[src/rtl/usr_param.sv]
// rtl/usr_param.sv - parametrised universal shift register with burst-shift engine
//
// Purpose: WIDTH-bit universal shift register with eight modes (hold, shift
//   right/left, load, rotate right/left, arithmetic shift right, clear), a carry
//   out, and a multi-position burst-shift engine with a busy/done handshake.
// Optional feature macro: USR_PARITY_EN adds a registered parity output (^O).
// Ports:
//   clk    in   1      rising-edge clock
//   reset  in   1      asynchronous active-low reset
//   en     in   1      single-op enable (IDLE only)
//   s      in   3      mode select
//   I      in   WIDTH  parallel load data
//   SINR   in   1      serial in for shift right (enters at MSB)
//   SINL   in   1      serial in for shift left (enters at LSB)
//   start  in   1      start a burst of shamt shifts in mode s
//   shamt  in   SHW    burst length, clamped to WIDTH
//   O      out  WIDTH  register contents
//   carry  out  1      last bit shifted or rotated out
//   busy   out  1      burst in progress
//   done   out  1      one-cycle pulse when a burst completes
//   parity out  1      ^O, only with USR_PARITY_EN
module usr_param #(
  parameter int WIDTH = 8,
  parameter int SHW   = $clog2(WIDTH + 1)
) (
  input  logic             clk,
  input  logic             reset,
  input  logic             en,
  input  logic [2:0]       s,
  input  logic [WIDTH-1:0] I,
  input  logic             SINR,
  input  logic             SINL,
  input  logic             start,
  input  logic [SHW-1:0]   shamt,
  output logic [WIDTH-1:0] O,
  output logic             carry,
  output logic             busy,
  output logic             done
`ifdef USR_PARITY_EN
  ,
  output logic             parity
`endif
);

  typedef enum logic {IDLE, BUSY} state_t;

  state_t           state_q, state_n;
  logic [SHW-1:0]   count_q, count_n;
  logic [2:0]       mode_q, mode_n;
  logic [WIDTH-1:0] o_n;
  logic             carry_n;
  logic             done_n;

  logic [2:0]       op_sel;
  logic             op_en;
  logic [WIDTH-1:0] shifted;
  logic             shift_c;
  logic             c_upd;
  logic             is_shift;
  logic [SHW-1:0]   clamped;

  assign is_shift = (s == 3'b001) || (s == 3'b010) || (s == 3'b100) ||
                    (s == 3'b101) || (s == 3'b110);
  assign clamped  = (shamt > SHW'(WIDTH)) ? SHW'(WIDTH) : shamt;
  assign busy     = (state_q == BUSY);

  // Datapath: result of one op of mode op_sel applied to the current O.
  always_comb begin
    shifted = O;
    shift_c = carry;
    c_upd   = 1'b0;
    case (op_sel)
      3'b001: begin shifted = {SINR, O[WIDTH-1:1]};     shift_c = O[0];       c_upd = 1'b1; end
      3'b010: begin shifted = {O[WIDTH-2:0], SINL};     shift_c = O[WIDTH-1]; c_upd = 1'b1; end
      3'b011: shifted = I;
      3'b100: begin shifted = {O[0], O[WIDTH-1:1]};     shift_c = O[0];       c_upd = 1'b1; end
      3'b101: begin shifted = {O[WIDTH-2:0], O[WIDTH-1]}; shift_c = O[WIDTH-1]; c_upd = 1'b1; end
      3'b110: begin shifted = {O[WIDTH-1], O[WIDTH-1:1]}; shift_c = O[0];     c_upd = 1'b1; end
      3'b111: shifted = '0;
      default: ;
    endcase
  end

  // Control: an accepted burst start outranks the single op; in BUSY the
  // latched mode drives the datapath and all request inputs are ignored.
  always_comb begin
    state_n = state_q;
    count_n = count_q;
    mode_n  = mode_q;
    done_n  = 1'b0;
    op_sel  = s;
    op_en   = 1'b0;
    case (state_q)
      IDLE: begin
        if (start && is_shift) begin
          mode_n  = s;
          count_n = clamped;
          if (clamped == '0) done_n = 1'b1;   // zero-length burst completes at once
          else               state_n = BUSY;
        end else if (en) begin
          op_en = 1'b1;
        end
      end
      BUSY: begin
        op_sel  = mode_q;
        op_en   = 1'b1;
        count_n = count_q - SHW'(1);
        if (count_q == SHW'(1)) begin
          state_n = IDLE;
          done_n  = 1'b1;
        end
      end
      default: state_n = IDLE;
    endcase
    o_n     = op_en ? shifted : O;
    carry_n = (op_en && c_upd) ? shift_c : carry;
  end

  always_ff @(posedge clk or negedge reset) begin
    if (!reset) begin
      state_q <= IDLE;
      count_q <= '0;
      mode_q  <= '0;
      O       <= '0;
      carry   <= 1'b0;
      done    <= 1'b0;
    end else begin
      state_q <= state_n;
      count_q <= count_n;
      mode_q  <= mode_n;
      O       <= o_n;
      carry   <= carry_n;
      done    <= done_n;
    end
  end

`ifdef USR_PARITY_EN
  always_ff @(posedge clk or negedge reset) begin
    if (!reset) parity <= 1'b0;
    else        parity <= ^o_n;
  end
`endif

endmodule

[config.mk]
export PLATFORM = ihp-sg13g2
export DESIGN_NAME = usr_param
export DESIGN_NICKNAME = d
export VERILOG_FILES = /design/src/rtl/usr_param.sv
export SDC_FILE = /design/constraint.sdc
export NUM_CORES = 1
export LEC_CHECK = 0
export BUFFER_PORTS_ARGS = -buffer_cell sg13g2_buf_2
export CAP_MARGIN = 15
export CORE_AREA = 30 30 93 96
export CTS_BUF_LIST = sg13g2_buf_4
export DETAILED_ROUTE_END_ITERATION = 8
export DIE_AREA = 0 0 123 126
export PLACE_DENSITY = 0.91
export SLEW_MARGIN = 20
export SYNTH_ARGS = -nofsm -noshare
export SYNTH_HDL_FRONTEND = slang
export SYNTH_SLANG_ARGS = --single-unit
[constraint.sdc]
create_clock -name clk -period 1.45 [get_ports clk]
set_input_delay 0.29 -clock clk [delete_from_list [all_inputs] [get_ports clk]]
set_output_delay 0.29 -clock clk [all_outputs]
set_load 0.02 [all_outputs]
# After elaboration in Yosys (flattened, before gate mapping)

Cells that the tools add are included.

Bits in registers: 18
Word-level logic and storage cells: 60
Bits of input ports: 21
Output and inout port bits: 11

Equal/unequal tests: 14
Bitwise operators: 2
Add/sub/neg operators: 1
Magnitude comparators: 1
Mux-type cells: 18
Reductions and logical operators: 17

Operators by type and width:

| cell                  | number |
|---|---|
| $pmux W8 S7           | 1 |
| $eq A3 B3 Y1 const B  | 7 |
| $eq A3 B2 Y1 const B  | 3 |
| $mux W1               | 9 |
| $mux W4               | 2 |
| $pmux W1 S2           | 4 |
| $pmux W4 S2           | 1 |
| $reduce_bool A7 Y1    | 1 |
| $eq A3 B1 Y1 const B  | 2 |
| $reduce_and A2 Y1     | 3 |
| $reduce_bool A6 Y1    | 1 |
| $reduce_or A5 Y1      | 1 |
| $eq A4 B1 Y1 const B  | 1 |
| $gt A4 B4 Y1 const B  | 1 |
| $logic_not A4 Y1      | 1 |
| $logic_or A1 B1 Y1    | 4 |
| $sub A4 B1 Y4 const B | 1 |
| $mux W3               | 1 |
| $reduce_and A3 Y1     | 1 |
| $reduce_or A3 Y1      | 1 |
| $logic_and A1 B1 Y1   | 2 |
| $ne A2 B2 Y1 const B  | 1 |
| $not A1 Y1            | 2 |
| $reduce_bool A2 Y1    | 1 |
| $reduce_or A2 Y1      | 1 |

# Logic depth before layout (Yosys ltp)

Gate-level depths: netlist (run 1).

Depth after elaboration: 10
Depth in mapped cells: 8
Mapped depth without buffers: 5

# Worst setup path before layout (run 1)

No wires, ideal clock.

Kind: reg-to-reg
From: register state_q (netlist: busy)
To: register O[1]
Slack: 249 ps
Data required time: 1325 ps
Cell stages (with the launch flop): 7
Library setup time: 125 ps
Data arrival time: 1076 ps
Path buffers: 1
Cells stage by stage: dfrbpq_1 > buf_16 > mux2_2 > nor2b_2 > mux2_2 > a221oi_1 > a21oi_1

Cells in the longest elaborated chain, start to end: 4

Ends and longest elaborated chain:

| element                              | RTL line | RTL |
|---|---|---|
| start: declaration                   | 47       | `state_t state_q, state_n;` |
| start signal: assignment             | 128      | `state_q <= state_n;` |
| $mux W3                              | 93       | `case (state_q)` |
| $eq A3 B3 Y1 (tied with other cells) | 72       | `case (op_sel)` |
| $reduce_bool A7 Y1 (no source line)  | --       |  |
| $reduce_and A2 Y1 (no source line)   | --       |  |
| end signal: assignment               | 131      | `O <= o_n;` |
| end: declaration                     | 35       | `output logic [WIDTH-1:0] O,` |

Several ways; a longest one is shown, not always the timed one.
A chain may end at the register's enable or synchronous reset.

# Worst setup path in the final report (run 1)

Same ends and word-level chain as after synthesis.

==> results.yml, run 1 <==
grt:
  grt_pass1_vias: 1061
  busiest_layer: "Metal2"
  grt_max_degree: 9
  grt_first_pass_wirelength_mm: 6.90
  grtUsageTotal: 0.0407
  grt_use_metal2: 0.0986
  antenna_found_initial: 0
  overflow: 0
  use_metal4: 0
  use_metal3: 0.0680
detailed_routing:
  wl_metal2_mm: 2.19
  routed_wl_mm: 4.64
  wl_metal3_mm: 2.24
  ant_nets: 0
  vias_per_cell: 6.63
  route.metal4.wl_um: 206
  firstDrtPassIters: 4
  drt_iter0_drc: 101
  dr_total_vias: 1087
  drc: 0
  wl_per_cell_um: 28.3
worst_setup_path:
  cpMostUsedCell: "mux2_2"
  worstSetupStartpointType: "flop"
  path_buf_inv: 1
  critPathKind: "flop to flop"
  reg2reg_from: "busy"
  r2r_cells: 6
  crit_path_end_kind: "flop"
  cp_cell_sequence: "mux2_2 -> buf_1 -> nor2b_1 -> mux2_2 -> a221oi_1 -> a21oi_1"
  cpLargestDelayFamily: "multiplexers"
  arrival_ns: 1.47
  critPathMaxStageDelay_ns: 0.26
  cp_slowest_cell: "dfrbpq_1"
  cp_max_fo: 7
  cp.required_ns: 1.51
  reg2reg_slack_ns: 0.04
  reg2reg_to: "O[1]"
outcome:
  status: "complete, no violations"
yosys:
  yosysWarnings: 1
  ys_ff_latch: 18
  synth_fp_nets: 142
  synth_flop_cell: "dfrbpq_1"
  yosys.area.top_type_share: 0.437
  synth.distinct_cells: 29
  synth.most_common_cell: "dfrbpq_1"
  ys_top_cells_by_count: "18 x dfrbpq_1, 14 x nor2_1, 11 x a21oi_1, 9 x a221oi_1, 9 x nor2b_1"
  syn_avg_cell_area_um2: 16.7
  yosys.area.top_type: "dfrbpq_1"
  ys_seq_area_frac: 0.437
  synthTopCellsByArea: "dfrbpq_1 44%, a221oi_1 6.5%, mux2_1 5.4%"
  synthCells: 121
  netlist_area_um2: 2020
final_layout:
  multi_input_area_um2: 989
  n_fill_cell: 234
  seq_area_um2: 882
  drive_above_1_share: 0.274
  stdcell_count: 164
  antenna_cells: 0
  syn_to_final_growth_pct: 17.1
  nNetsFinal: 185
clock_network:
  cts_resized: 0
  cts_buffers: 5
  cts_tree: "done"
  holdBufCountCts: 0
  cts-root-buf: "buf_4"
  clock_latency_ns: 0.19
  clk_pin_slew_ns: 0.04
  htree_levels: 2
  clock_sinks: 18
  clk_path_buf_depth: 2
  post-cts-setup-buffers: 0
min_path:
  hold_start: "carry"
  holdCritPathClass: "flop to flop"
  hold-path-cell-count: 2
  holdPathEnd: "carry"
floorplan:
  taps: 0
  start_util: 0.504
  rows: 17
  coreArea_um2: 4010
  die_h_um: 126
  dieArea_um2: 15500
  die_w_um: 123
  boundaryPins: 32
place:
  hpwlAfterDp_mm: 3.79
  gp_congestion: 0.526
  placed_cells: 157
  io_buffers: 31
sta:
  hold_viol: 0
  relSlewSlack: 0.847
  slew_violations: 0
  fmax_mhz: 709
  post-route-period-util: 0.973
  fin_worst_skew_ns: 0.00267
  final.setup.tns_ns: 0
  drv_fanout: 0
  finalCriticalPeriod_ns: 1.41
  grt_setup_unrepaired: "no"
  worstMarginPinSlew_ns: 0.384
  setup_viol: 0
power:
  cellPowerDensity_nw_per_um2: 1170
  p_leak_nw: 113
  vdd_ir_drop_max_mv: 6.76
run:
  maxCapViolCount: 0
[worst max-delay path by stage]
stage	start	endpoint	slack [ns]	cells past startpoint
floorplan	busy	O[1]	0.25	6
global placement	s[0]	O[5]	0.12	7
detailed placement	s[2]	O[1]	0.05	7
CTS	busy	O[1]	0.09	6
global route	busy	O[1]	0.0001	6
finish	busy	O[1]	0.04	6
[layout make-up]
type	instances	share of cell area
Clock buffer	5	0.0307
Timing Repair Buffer	41	0.157
Clock inverter	2	0.00460
Multi-Input combinational cell	91	0.418
Inverter	7	0.0169
Sequential cell	18	0.373
[report_power, final]
part | internal (mW) | switching [mW] | total, mW
registers | 1.05 | 0.158 | 1.21
logic | 0.624 | 0.684 | 1.31
clock network | 0.131 | 0.117 | 0.247
[registers in the layout, summed over array words and instances (netlist names)]
signal / count
done: 1
carry: 1
busy: 1
mode_q: 3
O: 8
count_q: 4
[stage by stage]
stage          total power [mW]  worst slack (ns)  utilization  instance area, µm²  hold slack (ns)
2_1_floorplan              2.20             0.249            -                2020            0.299
3_3_place_gp               2.43             0.117        0.569                2280            0.284
3_5_place_dp               2.51            0.0477        0.569                2280            0.303
4_1_cts                    2.76            0.0874        0.590                2360            0.316
5_1_grt                    2.92         0.0000999        0.590                2360            0.310
6_report                   2.76            0.0389        0.590                2360            0.314
[cells in the final DEF, fill, tap and decap left out, drive strengths merged]
cell / synthesis / final
and4: 1 / 1
or2: 1 / 1
xor2: 1 / 1
nor2: 14 / 14
a221oi: 9 / 9
o21ai: 4 / 4
nor2b: 10 / 10
nand2: 5 / 5
nand3: 4 / 4
nor3: 6 / 6
or3: 1 / 1
buf: 5 / 46
inv: 7 / 9
nand2b: 1 / 1
a21oi: 11 / 11
nand4: 1 / 1
dfrbpq: 18 / 18
nor4: 3 / 3
xnor2: 1 / 1
a22oi: 3 / 3
mux2: 11 / 11
and2: 4 / 4
[worst reg2reg max path, delay by kind of cell (launching register included)]
family	cells	stage delay, ns
multiplexers	2	0.43
AND/OR/NAND/NOR	1	0.13
flip-flops	1	0.26
buffers and inverters	1	0.13
AO/OA/AOI/OAI	2	0.33
[metal layers]
layer | share of wire | vias to the layer above
Metal1 | - | 540
Metal2 | 0.47 | 499
Metal3 | 0.48 | 48
Metal4 | 0.044 | 0
Metal5 | 0 | -
[kinds of logic after synthesis]
| group | after synthesis | share of synthesized area |
|---|---|---|
| xor+xnor | 2 | 0.0144 |
| simple gates | 51 | 0.224 |
| buf+inv | 12 | 0.0737 |
| mux | 11 | 0.103 |
| flops | 18 | 0.437 |
| compound gates | 27 | 0.148 |
Power figures use the tool's default switching activity.
==> run 2, diff against run 1 <==
Settings changed: MAX_ROUTING_LAYER from default to Metal4.
==> results.yml, run 2 (same netlist as run 1, synthesis figures left out) <==
floorplan:
  taps: 0
  start_util: 0.504
  die_h_um: 126
  coreArea_um2: 4010
  boundaryPins: 32
  dieArea_um2: 15500
  die_w_um: 123
  rows: 17
clock_network:
  cts_buffers: 5
  clock_latency_ns: 0.19
  clock_sinks: 18
  cts_resized: 0
  clk_path_buf_depth: 2
  cts-root-buf: "buf_4"
  cts_tree: "done"
  clk_pin_slew_ns: 0.04
  holdBufCountCts: 0
  htree_levels: 2
  post-cts-setup-buffers: 0
worst_setup_path:
  critPathKind: "flop to flop"
  reg2reg_to: "O[1]"
  worstSetupStartpointType: "flop"
  cp_slowest_cell: "dfrbpq_1"
  cpLargestDelayFamily: "multiplexers"
  cpMostUsedCell: "mux2_2"
  critPathMaxStageDelay_ns: 0.25
  cp.required_ns: 1.51
  crit_path_end_kind: "flop"
  cp_max_fo: 7
  cp_cell_sequence: "mux2_2 -> buf_1 -> nor2b_1 -> mux2_2 -> a221oi_1 -> a21oi_1"
  path_buf_inv: 1
  critical_path_cell_count: 6
  arrival_ns: 1.45
  r2r_cells: 6
  reg2reg_slack_ns: 0.06
  reg2reg_from: "busy"
outcome:
  status: "complete, no violations"
sta:
  drv_fanout: 0
  hold_viol: 0
  setup_viol: 0
  post-route-period-util: 0.959
  slew_violations: 0
  worstMarginPinSlew_ns: 0.394
  final.setup.tns_ns: 0
  finalCriticalPeriod_ns: 1.39
  fin_worst_skew_ns: 0.00172
  grt_setup_unrepaired: "no"
  relSlewSlack: 0.843
  fmax_mhz: 719
final_layout:
  n_fill_cell: 234
  layout_common_cells: "31 x buf_2, 18 x dfrbpq_1, 14 x nor2_1"
  largest-register: "O"
  drive_above_1_share: 0.274
  largest_register_ffs: 8
  syn_to_final_growth_pct: 17.1
  top_regs: "O: 8 flops, count_q: 4 flops, mode_q: 3 flops"
  antenna_cells: 0
  final_common_cell: "buf_2"
  stdcell_count: 164
  nNetsFinal: 185
detailed_routing:
  dr_total_vias: 1059
  firstDrtPassIters: 4
  drt_iter0_drc: 90
  wl_per_cell_um: 28.3
  routed_wl_mm: 4.64
  ant_nets: 0
  vias_per_cell: 6.46
  drc: 0
min_path:
  hold-path-cell-count: 2
  hold_start: "carry"
  holdPathEnd: "carry"
  holdCritPathClass: "flop to flop"
grt:
  overflow: 0
  grt_max_degree: 9
  grt_pass1_vias: 1066
  grt_first_pass_wirelength_mm: 6.94
  antenna_found_initial: 0
  grtUsageTotal: 0.0569
power:
  p_int_mw: 1.81
  p_leak_nw: 113
  seqPwrFrac: 0.437
  cellPowerDensity_nw_per_um2: 1170
  p_switching_mw: 0.955
  combPwrFrac: 0.474
  vdd_ir_drop_max_mv: 6.73
  power_frac_clock: 0.089
  p_sw_frac: 0.346
place:
  io_buffers: 31
  hpwlAfterDp_mm: 3.79
  gp_congestion: 0.652
  placed_cells: 157
run:
  maxCapViolCount: 0
==> run 2: layout make-up <==
class	instances	area (µm²)	share of cell area
clock buffer	5	72.6	0.0307
clock inverter	2	10.9	0.00460
inverter	7	39.9	0.0169
multi-input combinational	91	989	0.418
sequential	18	882	0.373
timing repair buffer	41	370	0.157
==> run 2: per-stage QoR <==
step	setup WS [ns]	power, mW	instance area [µm²]	util	hold slack, ns
final	0.0598	2.76	2360	0.590	0.313
after global routing	0.0000999	2.92	2360	0.590	0.310
after CTS	0.0874	2.76	2360	0.590	0.316
after detailed placement	0.0477	2.51	2280	0.569	0.303
after global placement	0.117	2.43	2280	0.569	0.284
after floorplan	0.249	2.20	2020	-	0.299
==> run 2: how the worst max path moves through the flow <==
stage | from | endpoint | slack, ns
3_3_place_gp | s[0] | O[5] | 0.12
4_1_cts | busy | O[1] | 0.09
3_5_place_dp | s[2] | O[1] | 0.05
2_1_floorplan | busy | O[1] | 0.25
5_1_grt | busy | O[1] | 0.0001
6_report | busy | O[1] | 0.06
==> run 2: layer usage <==
| layer | wire (µm) | up-vias | part of all wire | track usage |
|---|---|---|---|---|
| Metal1 | - | 541 | - | - |
| Metal2 | 2210 | 482 | 0.48 | 0.0998 |
| Metal3 | 2260 | 36 | 0.49 | 0.0675 |
| Metal4 | 173 | 0 | 0.037 | 0 |
| Metal5 | 0 | - | 0 | - |
==> run 2: tightest hold or removal path: stages, from the launching register on <==
cell and delay, ns:
dfrbpq_1 0.19, a21oi_1 0.05, a221oi_1 0.04
==> run 2: power by group through the flow <==
stage	clock, mW	combinational, mW	sequential [mW]
detailed placement	0	1.30	1.21
finish	0.245	1.31	1.21
CTS	0.250	1.30	1.21
floorplan	0	0.946	1.25
global placement	0	1.23	1.20
global route	0.273	1.42	1.23
==> run 3, diff against run 2 <==
Settings changed: CAP_MARGIN 15 to 20, CTS_BUF_LIST sg13g2_buf_4 to sg13g2_buf_8.
==> results.yml, run 3 (same netlist as run 1, synthesis figures left out) <==
floorplan:
  die_h_um: 126
  dieArea_um2: 15500
  start_util: 0.504
  boundaryPins: 32
  taps: 0
  die_w_um: 123
  coreArea_um2: 4010
  rows: 17
clock_network:
  cts_tree: "done"
  htree_levels: 2
  clock_sinks: 18
  clock_latency_ns: 0.14
  holdBufCountCts: 0
  post-cts-setup-buffers: 0
  clk_pin_slew_ns: 0.02
  cts_resized: 0
  cts_buffers: 5
  clk_path_buf_depth: 2
  cts-root-buf: "buf_8"
sta:
  post-route-period-util: 0.952
  fin_worst_skew_ns: 0.000993
  final.setup.tns_ns: 0
  grt_setup_unrepaired: "no"
  hold_viol: 0
  relSlewSlack: 0.848
  setup_viol: 0
  finalCriticalPeriod_ns: 1.38
  fmax_mhz: 724
  drv_fanout: 0
  slew_violations: 0
  worstMarginPinSlew_ns: 0.381
detailed_routing:
  firstDrtPassIters: 4
  drt_iter0_drc: 98
  ant_nets: 0
  wl_per_cell_um: 28.2
  vias_per_cell: 6.46
  routed_wl_mm: 4.62
  drc: 0
  dr_total_vias: 1060
final_layout:
  top_regs: "O: 8 flops, count_q: 4 flops, mode_q: 3 flops"
  syn_to_final_growth_pct: 19.3
  layout_common_cells: "31 x buf_2, 18 x dfrbpq_1, 14 x nor2_1"
  nNetsFinal: 185
  multi_input_area_um2: 989
  seq_area_um2: 882
  final_common_cell: "buf_2"
  n_fill_cell: 230
  antenna_cells: 0
  drive_above_1_share: 0.274
  largest_register_ffs: 8
  largest-register: "O"
  post-route-cell-area_um2: 2410
grt:
  grt_pass1_vias: 1071
  grt_first_pass_wirelength_mm: 6.93
  grt_max_degree: 9
  antenna_found_initial: 0
  overflow: 0
  grtUsageTotal: 0.0571
power:
  vdd_ir_drop_max_mv: 6.73
  cellPowerDensity_nw_per_um2: 1210
  p_leak_nw: 112
place:
  io_buffers: 31
  place_area_um2: 2280
  hpwlAfterDp_mm: 3.79
  gp_congestion: 0.652
outcome:
  status: "complete, no violations"
min_path:
  holdCritPathClass: "flop to flop"
  hold-path-cell-count: 2
worst_setup_path:
  r2r_cells: 6
  worstSetupStartpointType: "flop"
  cp_max_fo: 7
  crit_path_end_kind: "flop"
  arrival_ns: 1.39
  cp.required_ns: 1.46
  critPathKind: "flop to flop"
run:
  maxCapViolCount: 0
[run 3: cell types whose count changed in the layout (fill, tap and decap cells not counted)]
cell	before	now
buf_4	5	0
buf_8	1	6
[run 3: stage by stage]
stage                     std cells  power (mW)  utilization  hold WS (ns)  setup slack, ns
after floorplan                 121        2.20            -         0.299            0.249
after global placement          157        2.43        0.569         0.284            0.117
after detailed placement        157        2.51        0.569         0.303           0.0477
after CTS                       164        2.91        0.601         0.312           0.0904
after global routing            164        3.07        0.601         0.340          0.00571
final                           164        2.91        0.601         0.307           0.0696
[run 3: final timing paths]
kind	startpoint	end	slack, ns
max	busy	O[1]	0.07
min	carry	carry	0.31
max reg2reg	busy	O[1]	0.07
min reg2reg	carry	carry	0.31
max in group asynchronous	reset	O[3]	0.82
min in group asynchronous	reset	count_q[0]	0.39
[run 3: report_power, final]
group | internal, mW | total, mW | switching, mW
combinational | 0.624 | 1.30 | 0.679
clock | 0.258 | 0.392 | 0.135
sequential | 1.05 | 1.21 | 0.156
total | 1.94 | 2.91 | 0.971
[run 3: layout make-up]
type / count / share of cell area
Timing Repair Buffer: 41 / 0.154
Clock inverter: 2 / 0.00452
Clock buffer: 5 / 0.0489
Sequential cell: 18 / 0.366
Inverter: 7 / 0.0166
Multi-Input combinational cell: 91 / 0.410
[run 3: layer usage]
metal   vias up  wire length [µm]  global-route usage
Metal5        -                 0                   -
Metal4        0               169                   0
Metal3       31              2230              0.0682
Metal2      486              2220              0.0995
Metal1      543                 -                   -
[run 3: worst max-delay path, cell delays in order (launching register included)]
cell and delay [ns]:
dfrbpq_1 0.25, mux2_2 0.22, buf_1 0.13, nor2b_1 0.13
mux2_2 0.21, a221oi_1 0.21, a21oi_1 0.11
